<file path="src/rtl/video_vga_pkg.sv">
// Shared types and default timing for the VGA horizontal timing generator.
package video_vga_pkg;

    typedef enum logic {
        UNLOCKED = 1'b0,
        LOCKED   = 1'b1
    } lock_state_t;

    localparam int DEF_HPERIOD     = 896;
    localparam int DEF_HSYNC_END   = 106;
    localparam int DEF_SCANOUT_BEG = 156;
    localparam int DEF_SCANOUT_LEN = 720;

    // A TV line start is in phase when loading resync_val would not move the count.
    function automatic logic is_in_phase(input logic [31:0] hcount,
                                         input logic [31:0] resync_val,
                                         input logic        line_half);
        return (hcount == resync_val - 32'd1) && !line_half;
    endfunction

endpackage

</file>
<file path="src/rtl/video_vga_lock_mon.sv">
// Lock monitor: declares lock after LOCK_CNT in-phase TV line starts, drops it on a
// phase error or after MISS_LINES VGA lines without any TV line start.
module video_vga_lock_mon
    import video_vga_pkg::*;
#(
    parameter int LOCK_CNT   = 4,
    parameter int MISS_LINES = 4
) (
    input  logic clk,
    input  logic rst_n,
    input  logic hsync_start,
    input  logic in_phase,
    input  logic wrap,
    output logic locked
);

    localparam int MW = $clog2(LOCK_CNT + 1);
    localparam int SW = $clog2(MISS_LINES + 1);

    lock_state_t     state_reg;
    logic [MW-1:0]   match_cnt_reg;
    logic [SW-1:0]   miss_cnt_reg;

    always_ff @(posedge clk or negedge rst_n) begin
        if (!rst_n) begin
            state_reg     <= UNLOCKED;
            match_cnt_reg <= '0;
            miss_cnt_reg  <= '0;
        end else begin
            case (state_reg)
                UNLOCKED: begin
                    miss_cnt_reg <= '0;
                    if (hsync_start) begin
                        if (!in_phase) begin
                            match_cnt_reg <= '0;
                        end else if (match_cnt_reg == MW'(LOCK_CNT - 1)) begin
                            state_reg     <= LOCKED;
                            match_cnt_reg <= '0;
                        end else begin
                            match_cnt_reg <= match_cnt_reg + MW'(1);
                        end
                    end
                end
                LOCKED: begin
                    // A TV line start always clears the miss count, even on a wrap cycle.
                    if (hsync_start) begin
                        miss_cnt_reg <= '0;
                        if (!in_phase) begin
                            state_reg <= UNLOCKED;
                        end
                    end else if (wrap) begin
                        if (miss_cnt_reg == SW'(MISS_LINES - 1)) begin
                            state_reg    <= UNLOCKED;
                            miss_cnt_reg <= '0;
                        end else begin
                            miss_cnt_reg <= miss_cnt_reg + SW'(1);
                        end
                    end
                end
                default: state_reg <= UNLOCKED;
            endcase
        end
    end

    assign locked = (state_reg == LOCKED);

endmodule

</file>
<file path="src/rtl/video_vga_hsync_gen.sv">
// VGA horizontal timing at twice the TV line rate, slaved to the TV hsync_start pulse.
// Produces sync, scanout strobes, half-line phase and a lock indication.
module video_vga_hsync_gen
    import video_vga_pkg::*;
#(
    parameter int CW          = 10,
    parameter int HPERIOD     = DEF_HPERIOD,
    parameter int RESYNC_VAL  = 2,
    parameter int HSYNC_END   = DEF_HSYNC_END,
    parameter int SCANOUT_BEG = DEF_SCANOUT_BEG,
    parameter int SCANOUT_LEN = DEF_SCANOUT_LEN,
    parameter bit SYNC_NEG    = 1'b0,
    parameter int LOCK_CNT    = 4,
    parameter int MISS_LINES  = 4
) (
    input  logic          clk,
    input  logic          rst_n,
    input  logic          hsync_start,
    output logic          vga_hsync,
    output logic          scanout_start,
    output logic          scanout_active,
    output logic          line_half,
    output logic          locked,
    output logic [CW-1:0] hpos
);

    localparam logic [CW-1:0] HMAX   = CW'(HPERIOD - 1);
    localparam logic [CW-1:0] RESYNC = CW'(RESYNC_VAL);
    localparam logic [CW-1:0] HS_END = CW'(HSYNC_END);
    localparam logic [CW-1:0] SO_BEG = CW'(SCANOUT_BEG);
    localparam logic [CW-1:0] SO_END = CW'(SCANOUT_BEG + SCANOUT_LEN);

    logic [CW-1:0] hcount_reg, hcount_next;
    logic          line_half_reg, line_half_next;
    logic          sync_reg, scanout_start_reg, scanout_active_reg;
    logic          wrap, in_phase, out_phase;

    always_comb begin
        wrap           = (hcount_reg == HMAX);
        in_phase       = hsync_start && is_in_phase(32'(hcount_reg), 32'(RESYNC_VAL), line_half_reg);
        out_phase      = hsync_start && !in_phase;
        hcount_next    = hcount_reg + CW'(1);
        line_half_next = line_half_reg;
        // The TV line start takes priority over the VGA wrap.
        if (hsync_start) begin
            hcount_next    = RESYNC;
            line_half_next = 1'b0;
        end else if (wrap) begin
            hcount_next    = '0;
            line_half_next = !line_half_reg;
        end
    end

    always_ff @(posedge clk or negedge rst_n) begin
        if (!rst_n) begin
            hcount_reg         <= '0;
            line_half_reg      <= 1'b0;
            sync_reg           <= 1'b0;
            scanout_start_reg  <= 1'b0;
            scanout_active_reg <= 1'b0;
        end else begin
            hcount_reg        <= hcount_next;
            line_half_reg     <= line_half_next;
            scanout_start_reg <= (hcount_reg == SO_BEG);

            // Sync only starts on count 0, so a load that jumps over 0 skips the pulse.
            if (hcount_reg == '0) begin
                sync_reg <= 1'b1;
            end else if (hcount_reg == HS_END) begin
                sync_reg <= 1'b0;
            end

            if (out_phase) begin
                scanout_active_reg <= 1'b0;
            end else if (hcount_reg == SO_BEG) begin
                scanout_active_reg <= 1'b1;
            end else if (hcount_reg == SO_END) begin
                scanout_active_reg <= 1'b0;
            end
        end
    end

    video_vga_lock_mon #(
        .LOCK_CNT   (LOCK_CNT),
        .MISS_LINES (MISS_LINES)
    ) u_lock_mon (
        .clk         (clk),
        .rst_n       (rst_n),
        .hsync_start (hsync_start),
        .in_phase    (in_phase),
        .wrap        (wrap),
        .locked      (locked)
    );

    assign hpos           = hcount_reg;
    assign line_half      = line_half_reg;
    assign vga_hsync      = sync_reg ^ SYNC_NEG;
    assign scanout_start  = scanout_start_reg;
    assign scanout_active = scanout_active_reg;

endmodule

</file>
<file path="config.mk">
export PLATFORM = ihp-sg13g2
export DESIGN_NAME = video_vga_hsync_gen
export DESIGN_NICKNAME = d
export VERILOG_FILES = /design/src/rtl/video_vga_pkg.sv /design/src/rtl/video_vga_lock_mon.sv /design/src/rtl/video_vga_hsync_gen.sv
export SDC_FILE = /design/constraint.sdc
export NUM_CORES = 1
export LEC_CHECK = 0
export ABC_CLOCK_PERIOD_IN_PS = 1700
export CAP_MARGIN = 20
export CORE_ASPECT_RATIO = 1.75
export CORE_MARGIN = 20
export CORE_UTILIZATION = 25
export CTS_BUF_LIST = sg13g2_buf_16
export DETAILED_ROUTE_END_ITERATION = 7
export DONT_BUFFER_PORTS = 1
export GPL_TIMING_DRIVEN = 0
export REMOVE_ABC_BUFFERS = 1
export SLEW_MARGIN = 20
export SYNTH_ARGS = -nofsm -noshare
export SYNTH_HDL_FRONTEND = slang
export SYNTH_SLANG_ARGS = --single-unit
</file>
<file path="constraint.sdc">
create_clock -name clk -period 1.7 [get_ports clk]
set_input_delay 0.425 -clock clk [delete_from_list [all_inputs] [get_ports clk]]
set_output_delay 0.425 -clock clk [all_outputs]
set_load 0.005 [all_outputs]
</file>
==> flow_summary_export.csv, run 1 <==
group,metric,value,unit
min_path,min_path_cells,1,
place,place_area,1870,sq um
clock_network,cts_buffers,5,
clock_network,clk_pin_slew,0.02,ns
global_route,grt_pass1_vias,734,
sta,max_slew_margin,84.9,%
routing,vias,806,
place,dp_hpwl,2360,um
yosys,avgSynthCellArea,17.5,sq um
worst_setup_path,startpoint_type,"flip-flop",
die,io_pins,18,
flow_run,maxCapViolCount,0,
worst_setup_path,startpoint,"hpos[0]",
layout,layout_commonest_cell,"dfrbpq_1",
routing,drtIter0Drc,56,
routing,wirelength,3280,um
layout,fillers,470,
min_path,hold_class,"reg2reg",
layout,largest_reg_flops,10,
layout,finalNetCount,116,
layout,final_cell_area,2110,sq um
worst_setup_path,r2r_slack,0.37,ns
worst_setup_path,critical_path_class,"reg2reg",
place,gp_congestion,0.474,
routing,vias_per_cell,7.07,
clock_network,cts_tree,"done",
global_route,track_usage,3.01,%
die,dieArea,16300,sq um
global_route,antenna_found_initial,0,
power,max-vdd-ir-drop,0.00462,V
clock_network,cts.repair.resized,0,
sta,fin_skew,0.00184,ns
global_route,grt_first_pass_wirelength,5070,um
layout,layout-drive-gt1-share,6.14,%
yosys,postSynthCellCount,107,
die,start_util,26.4,%
yosys,ys.warnings.count,1,
sta,drv_slew,0,
sta,tightest_slew,0.379,ns
clock_network,root_buffer,"buf_16",
power,p_leak,322,nW
worst_setup_path,r2r_cells,5,
routing,wl_metal2,1810,um
worst_setup_path,critPathMaxFanout,8,
layout,insertedDiodeCount,0,
sta,fanout_violations,0,
power,p_per_area,615,nW/um^2
worst_setup_path,slowest_delay,0.38,ns
power,p_total,1.30,mW
worst_setup_path,worstPathRequired,1.71,ns
sta,fmax,754,MHz
yosys,seq_area_frac_synth,54.9,%
layout,final_cell_mix,"21 x dfrbpq_1, 9 x inv_1, 9 x nor2_1, 9 x o21ai_1, 7 x nor3_1",
sta,min_period_over_period,78.0,%
die,row_count,29,
routing,metal3_length,1310,um
sta,rsz0062_at_grt,"false",
routing,drc,0,
die,die_h,154,um
worst_setup_path,critical_path_arrival,1.34,ns
min_path,hold_start,"u_lock_mon.miss_cnt_reg[2]",
place,place_ws,0.375,ns
routing,firstDrtPassIters,4,
clock_network,cts_setup_buffers,0,
clock_network,clk-insertion-delay-late,0.13,ns
sta,setup_slack,0.373,ns
global_route,gr-total-overflow,0,
die,tap_cells,0,
place,port_buffers,0,
yosys,synth_cell_types,23,
clock_network,ctsHoldBuffers,0,
sta,fin_setup_tns,0,ns
yosys,synth_top_area_cell,"dfrbpq_1",
die,die_w,105,um
routing,wl_per_cell,28.8,um
min_path,min_to,"u_lock_mon.miss_cnt_reg[2]",
routing,drtAntennaViolNets,0,
yosys,ys_top_cells_by_area,"dfrbpq_1 55%, xnor2_1 4.7%, o21ai_1 4.4%, nand4_1 3.5%, nor2_1 3.5%",
die,fp.coreArea,7100,sq um
worst_setup_path,worstReg2RegEnd,"u_lock_mon.miss_cnt_reg[1]",
clock_network,clk_path_buf_depth,2,
outcome,outcome,"finished clean",
clock_network,cts.htree.levels,2,
sta,hold_viol,0,
routing,wl_metal4,161,um
yosys,netlist.area_leader.share,54.9,%
worst_setup_path,critical-path-slowest-cell,"nor4_2",
sta,period_needed,1.33,ns
worst_setup_path,path_cells,"buf_1, nand4_1, nor4_2, a21o_1, a21oi_1",
global_route,grt_start_max_net_pins,22,
yosys,synth-seq-cells,21,
layout,areaGrowthSynthToFinish,12.6,%
yosys,synthesis.area,1870,sq um
clock_network,cts.sinks,21,
sta,setup_viol,0,
worst_setup_path,crit_path_end_kind,"flip-flop",
worst_setup_path,worstReg2RegStart,"hpos[0]",
## area by class of cell
type / count / area (sq um) / area share [%]
Clock buffer: 5 / 227 / 10.8
Clock inverter: 3 / 16.3 / 0.775
Inverter: 6 / 32.7 / 1.55
Multi-Input combinational cell: 78 / 797 / 37.8
Sequential cell: 21 / 1030 / 48.8
Timing Repair Buffer: 1 / 7.26 / 0.344
## cells in the mapped netlist (all sizes together)
cell,n
dfrbpq,21
nor2,9
o21ai,9
nor3,7
inv,6
nand4,6
nor2b,6
xnor2,6
nand2,5
nand3,5
and2,4
a21o,3
a21oi,3
nand2b,3
xor2,3
buf,2
nand3b,2
or4,2
a22oi,1
and3,1
and4,1
nor4,1
or2,1
## report_power, final
part           switching [mW]  internal (mW)
Sequential             0.0109          0.677
Clock                   0.153          0.433
Combinational          0.0121         0.0114
Total                   0.176           1.12
## logic make-up after synthesis
kind of cell / count (synthesis) / synth area share (%)
xor+xnor: 9 / 6.98
buf+inv: 8 / 2.52
simple gates: 53 / 27.1
compound gates: 16 / 8.43
flops: 21 / 54.9
## routing by layer
metal	global-route usage, %	vias up	part of all wire (%)
Metal1	-	400	-
Metal2	8.64	374	55
Metal3	3.79	32	40
Metal4	0.239	0	4.9
Metal5	0	-	0
## through the flow
step | utilization, % | hold slack (ns) | cells
detailed placement | 26.3 | 0.269 | 106
floorplan | - | 0.255 | 105
global route | 29.7 | 0.282 | 114
finish | 29.7 | 0.272 | 114
CTS | 29.7 | 0.276 | 114
global placement | 26.2 | 0.266 | 105
## worst max path at each step
stage,slack (ns),endpoint
global placement,0.47,u_lock_mon.miss_cnt_reg[1]
detailed placement,0.37,u_lock_mon.miss_cnt_reg[1]
CTS,0.37,u_lock_mon.miss_cnt_reg[1]
global route,0.25,u_lock_mon.miss_cnt_reg[2]
finish,0.37,u_lock_mon.miss_cnt_reg[1]
floorplan,0.66,u_lock_mon.miss_cnt_reg[1]
## worst max-delay path: cells and delay by family (launching register included)
family                 cells  cell delay [ns]
AO/OA/AOI/OAI              2             0.25
AND/OR/NAND/NOR            2             0.59
buffers and inverters      1             0.18
flip-flops                 1             0.19
Note: power is estimated with default switching activity, not from simulation.
==> run 2: changes to the inputs <==
--- a/config.mk
+++ b/config.mk
@@ -5,7 +5,8 @@
 export SDC_FILE = /design/constraint.sdc
 export NUM_CORES = 1
 export LEC_CHECK = 0
-export ABC_CLOCK_PERIOD_IN_PS = 1700
+export ABC_AREA = 1
+export ABC_CLOCK_PERIOD_IN_PS = 1300
 export CAP_MARGIN = 20
 export CORE_ASPECT_RATIO = 1.75
 export CORE_MARGIN = 20
==> constraint.sdc (replaced) <==
create_clock -name clk -period 1.3 [get_ports clk]
set_input_delay 0.325 -clock clk [delete_from_list [all_inputs] [get_ports clk]]
set_output_delay 0.325 -clock clk [all_outputs]
set_load 0.005 [all_outputs]
==> run 2 against run 1 <==
  * Via count rose by 1.6%
  * Sequential power up 38%
  * Maximum frequency is 13% higher
  * Global-route usage grew 0.12 points
  * Clock power increased by 33%
  * Clock skew hardly changed
  * Combinational power grew to 3.2 times the previous value
  * Utilization about the same
  * Synthesized cell count increased by 23%
  * Worst setup slack got worse by 0.25 ns
  * Power up 39%
==> flow_summary_export.csv, run 2 <==
group,metric,value,unit
layout,final_cell_area,2140,sq um
layout,layout-drive-gt1-share,6.47,%
routing,drtIter0Drc,53,
global_route,grt_pass1_vias,852,
yosys,ys_top_cells_by_area,"dfrbpq_1 54%, nor2_1 9.1%, nand2_1 8.4%, inv_1 5.4%, nand3_1 5.2%",
sta,setup_viol,0,
layout,largest_reg_flops,10,
power,max-vdd-ir-drop,0.0137,V
die,die_w,106,um
place,place_area,1900,sq um
global_route,grt_first_pass_wirelength,5310,um
sta,drv_slew,0,
routing,wirelength,3370,um
power,p_leak,323,nW
yosys,netlist.area_leader.share,53.9,%
sta,tightest_slew,0.260,ns
clock_network,clk_path_buf_depth,2,
global_route,gr-total-overflow,0,
die,row_count,29,
yosys,postSynthCellCount,132,
outcome,outcome,"finished clean",
yosys,synthesis.area,1910,sq um
die,tap_cells,0,
worst_setup_path,critical_path_class,"reg2reg",
flow_run,maxCapViolCount,0,
yosys,synth_common_cells,"24 x nor2_1, 22 x nand2_1, 21 x dfrbpq_1",
yosys,ys.warnings.count,1,
clock_network,cts.sinks,21,
sta,min_period_over_period,90.2,%
layout,finalNetCount,141,
sta,fin_setup_tns,0,ns
layout,areaGrowthSynthToFinish,12.4,%
routing,vias_per_cell,5.89,
sta,period_needed,1.17,ns
yosys,ys.flop_type,"dfrbpq_1",
die,die_h,156,um
routing,vias,819,
sta,fmax,853,MHz
clock_network,clk_pin_slew,0.02,ns
power,p_per_area,842,nW/um^2
clock_network,clk-insertion-delay-late,0.13,ns
yosys,synth.most_common_cell,"nor2_1",
die,start_util,26.5,%
die,io_pins,18,
worst_setup_path,critical_path_arrival,1.18,ns
worst_setup_path,worstPathRequired,1.31,ns
yosys,synth_cell_types,16,
place,gp_congestion,0.467,
clock_network,cts_buffers,5,
global_route,antenna_found_initial,0,
min_path,hold_class,"in2reg",
clock_network,cts.htree.levels,2,
layout,layout_commonest_cell,"nor2_1",
worst_setup_path,startpoint_type,"flip-flop",
sta,hold_viol,0,
routing,wl_per_cell,24.3,um
worst_setup_path,critPathMaxFanout,8,
global_route,track_usage,3.13,%
sta,max_slew_margin,89.6,%
global_route,grt_start_max_net_pins,22,
routing,drtAntennaViolNets,0,
worst_setup_path,crit_path_end_kind,"flip-flop",
clock_network,cts_tree,"done",
sta,fin_skew,0.00138,ns
clock_network,root_buffer,"buf_16",
sta,rsz0062_at_grt,"false",
yosys,synth_top_area_cell,"dfrbpq_1",
die,dieArea,16500,sq um
place,port_buffers,0,
routing,firstDrtPassIters,4,
die,fp.coreArea,7210,sq um
clock_network,ctsHoldBuffers,0,
layout,final_cell_mix,"24 x nor2_1, 22 x inv_1, 22 x nand2_1",
yosys,avgSynthCellArea,14.4,sq um
sta,fanout_violations,0,
yosys,synth-seq-cells,21,
routing,drc,0,
yosys,seq_area_frac_synth,53.9,%
place,dp_hpwl,2620,um
layout,insertedDiodeCount,0,
## run 2: per-layer routing
| metal | vias to the layer above | GRT usage (%) | routed length (um) |
|---|---|---|---|
| Metal1 | 455 | - | - |
| Metal2 | 353 | 8.95 | 2110 |
| Metal3 | 11 | 4.14 | 1200 |
| Metal4 | 0 | 0 | 66 |
| Metal5 | - | 0 | 0 |
## run 2: power by group
part | internal (mW) | switching [mW]
sequential | 0.929 | 0.0225
combinational | 0.0264 | 0.0498
clock | 0.566 | 0.211
## run 2: path summary, 6_finish.rpt
kind	from	endpoint	slack [ns]	depth (start not counted)
max	hpos[0]	u_lock_mon.locked	0.13	5
max reg2reg	hpos[0]	u_lock_mon.locked	0.13	5
min in group asynchronous	rst_n	u_lock_mon.match_cnt_reg[2]	0.29	0
max in group asynchronous	rst_n	scanout_start	0.99	0
min	hsync_start	hpos[0]	0.25	1
min reg2reg	u_lock_mon.miss_cnt_reg[2]	u_lock_mon.miss_cnt_reg[2]	0.27	2
## run 2: repair_timing
action / CTS / global route
gates resized for setup: 0 / 0
setup endpoints to repair: 0 / 1
setup buffers: 0 / 0
## run 2: critical path, cell delays in order (launching register included)
cell and delay (ns):
dfrbpq_1 0.26, nand2_2 0.11, nor3_2 0.23, nand3_1 0.27, nand2_2 0.09, nand3_1 0.09
## run 2: layout make-up
class / instances / area, sq um
Inverter: 19 / 103
Clock buffer: 5 / 227
Multi-Input combinational cell: 91 / 767
Sequential cell: 21 / 1030
Fill cell: 501 / 5070
Clock inverter: 3 / 16.3
## run 2: cell families after synthesis
logic type      synth area share [%]
flops                           53.9
compound gates                  6.18
simple gates                    34.1
buf+inv                         5.80
## run 2: through the flow
stage	util (%)	std cells	worst slack, ns	hold WS [ns]	power [mW]
after global routing	29.7	139	0.00962	0.239	1.86
after CTS	29.7	139	0.0928	0.241	1.82
after floorplan	-	131	0.339	0.247	1.01
after detailed placement	26.4	131	0.0981	0.267	1.04
final	29.7	139	0.127	0.246	1.81
after global placement	26.4	131	0.108	0.257	1.03
==> run 3: changes to the inputs <==
--- a/config.mk
+++ b/config.mk
@@ -6,7 +6,7 @@
 export NUM_CORES = 1
 export LEC_CHECK = 0
 export ABC_AREA = 1
-export ABC_CLOCK_PERIOD_IN_PS = 1300
+export ABC_CLOCK_PERIOD_IN_PS = 1200
 export CAP_MARGIN = 20
 export CORE_ASPECT_RATIO = 1.75
 export CORE_MARGIN = 20
@@ -15,8 +15,6 @@
 export DETAILED_ROUTE_END_ITERATION = 7
 export DONT_BUFFER_PORTS = 1
 export GPL_TIMING_DRIVEN = 0
-export REMOVE_ABC_BUFFERS = 1
-export SLEW_MARGIN = 20
 export SYNTH_ARGS = -nofsm -noshare
 export SYNTH_HDL_FRONTEND = slang
 export SYNTH_SLANG_ARGS = --single-unit
==> constraint.sdc (replaced) <==
create_clock -name clk -period 1.2 [get_ports clk]
set_input_delay 0.3 -clock clk [delete_from_list [all_inputs] [get_ports clk]]
set_output_delay 0.3 -clock clk [all_outputs]
set_load 0.005 [all_outputs]
==> run 3 against run 2 <==
  * Hold slack better by 0.021 ns
  * Highest routed layer unchanged
  * Final cell count grew 4.3%
  * Largest power group unchanged
  * Critical endpoint is now u_lock_mon.miss_cnt_reg[1]
  * Sequential cell count unchanged
  * Wire length fell by 3.2%
==> flow_summary_export.csv, run 3 (same netlist as run 2, synthesis figures left out) <==
group,metric,value,unit
die,row_count,29,
worst_setup_path,critical_path_class,"in2reg",
routing,wl_per_cell,22.5,um
layout,layout_commonest_cell,"nor2_1",
global_route,grt_start_max_net_pins,22,
die,dieArea,16500,sq um
die,io_pins,18,
routing,drc,0,
layout,largest_reg_flops,10,
place,port_buffers,0,
routing,drtIter0Drc,46,
routing,drtAntennaViolNets,0,
sta,fanout_violations,0,
worst_setup_path,startpoint_type,"primary input",
die,fp.coreArea,7210,sq um
yosys,synth_nets,135,
power,p_switching,0.302,mW
layout,areaGrowthSynthToFinish,15.0,%
routing,firstDrtPassIters,3,
layout,finalNetCount,147,
place,gp_congestion,0.467,
sta,rsz0062_at_grt,"false",
place,dp_hpwl,2560,um
die,tap_cells,0,
global_route,antenna_found_initial,0,
sta,hold_viol,0,
power,internal-power,1.65,mW
power,p_comb_share,4.5,%
routing,wirelength,3260,um
sta,tightest_slew,0.238,ns
worst_setup_path,slowest_delay,0.24,ns
layout,layout-drive-gt1-share,6.90,%
worst_setup_path,worstReg2RegStart,"hpos[8]",
place,place_inst,133,
power,max-vdd-ir-drop,0.00396,V
layout,final_util,30.4,%
routing,vias_per_cell,5.89,
sta,setup_viol,0,
worst_setup_path,worstPathRequired,1.21,ns
worst_setup_path,critical-path-slowest-cell,"nor2_1",
worst_setup_path,path_cells,"buf_1, buf_1, nor2_1, nand2_1, a21oi_1, nand2_1, nand2_1",
global_route,gr-total-overflow,0,
clock_network,root_buffer,"buf_16",
clock_network,cts.sinks,21,
worst_setup_path,critPathMaxFanout,8,
sta,min_period_over_period,89.1,%
sta,fin_skew,0.00196,ns
power,p_total,1.95,mW
worst_setup_path,crit_path_end_kind,"flip-flop",
die,die_w,106,um
layout,final_cell_mix,"24 x nor2_1, 22 x inv_1, 22 x nand2_1",
place,place_ws,-0.0341,ns
flow_run,maxCapViolCount,0,
min_path,hold_class,"in2async",
clock_network,ctsHoldBuffers,0,
sta,setup_slack,0.131,ns
worst_setup_path,startpoint,"hsync_start",
global_route,track_usage,2.89,%
clock_network,cts_tree,"done",
power,pwr-share-seq,52.8,%
die,start_util,26.5,%
global_route,grt_pass1_vias,810,
layout,insertedDiodeCount,0,
power,p_leak,322,nW
sta,fmax,935,MHz
die,die_h,156,um
clock_network,clk-insertion-delay-late,0.13,ns
power,clockPowerShare,42.7,%
sta,period_needed,1.07,ns
clock_network,clk_path_buf_depth,2,
clock_network,cts.htree.levels,2,
sta,drv_slew,0,
clock_network,cts_buffers,5,
clock_network,clk_pin_slew,0.02,ns
outcome,outcome,"finished clean",
worst_setup_path,critical_path_arrival,1.08,ns
sta,max_slew_margin,90.5,%
worst_setup_path,path_common_cell,"nand2_1",
power,p_per_area,890,nW/um^2
power,swShare,15.5,%
layout,fin_cells,145,
routing,vias,854,
global_route,grt_first_pass_wirelength,5110,um
run 3: changes by cell type in the layout (fill, tap and decap cells not counted):
cell,delta
buf_4,+1
buf_1,+5
run 3: final timing paths:
path / cells past startpoint / end / slack, ns
setup / recovery: 7 / u_lock_mon.miss_cnt_reg[1] / 0.13
hold / removal: 0 / u_lock_mon.match_cnt_reg[0] / 0.27
setup reg to reg: 7 / u_lock_mon.match_cnt_reg[1] / 0.14
hold reg to reg: 2 / u_lock_mon.miss_cnt_reg[2] / 0.27
max in group asynchronous: 0 / hpos[5] / 0.91
min in group clk: 2 / u_lock_mon.miss_cnt_reg[2] / 0.27
run 3: worst max-delay path: cells and delay by family:
kind            cells  cell delay [ns]
compound gates      1             0.09
buf+inv             2             0.24
simple gates        4             0.45
run 3: area by class of cell:
| class | count | area (sq um) |
|---|---|---|
| flip-flops and latches | 21 | 1030 |
| repair buffers | 5 | 43.5 |
| multi-input cells | 91 | 767 |
| inverters | 19 | 103 |
| clock buffers | 5 | 227 |
| plain buffers | 1 | 7.26 |
| clock inverters | 3 | 16.3 |
| fillers | 495 | 5020 |
run 3: metrics by stage:
| stage | instance area, sq um | hold WS (ns) | setup TNS (ns) |
|---|---|---|---|
| final | 2190 | 0.266 | 0 |
| after global routing | 2190 | 0.266 | 0 |
| after CTS | 2170 | 0.271 | 0 |
| after detailed placement | 1910 | 0.268 | -0.0577 |
| after global placement | 1910 | 0.256 | -0.00410 |
| after floorplan | 1910 | 0.247 | 0 |
run 3: routing by layer:
metal	GRT usage [%]	up-vias	wire, um
Metal3	4.07	8	1260
Metal5	0	-	0
Metal1	-	472	-
Metal4	0.0589	0	29
Metal2	7.89	374	1970
run 3: power by group through the flow:
stage	clock, mW	combinational (mW)	sequential (mW)
5_1_grt	0.878	0.0992	1.03
2_1_floorplan	0	0.0694	1.03
6_report	0.833	0.0886	1.03
4_1_cts	0.849	0.0887	1.03
3_3_place_gp	0	0.0844	1.04
3_5_place_dp	0	0.0878	1.04
run 3: timing repair:
item / in CTS / in global routing
resized for setup: 0 / 0
pin swaps: 1 / 1
endpoints found under the setup margin: 3 / 5
cloned: 0 / 0
setup buffers: 1 / 3
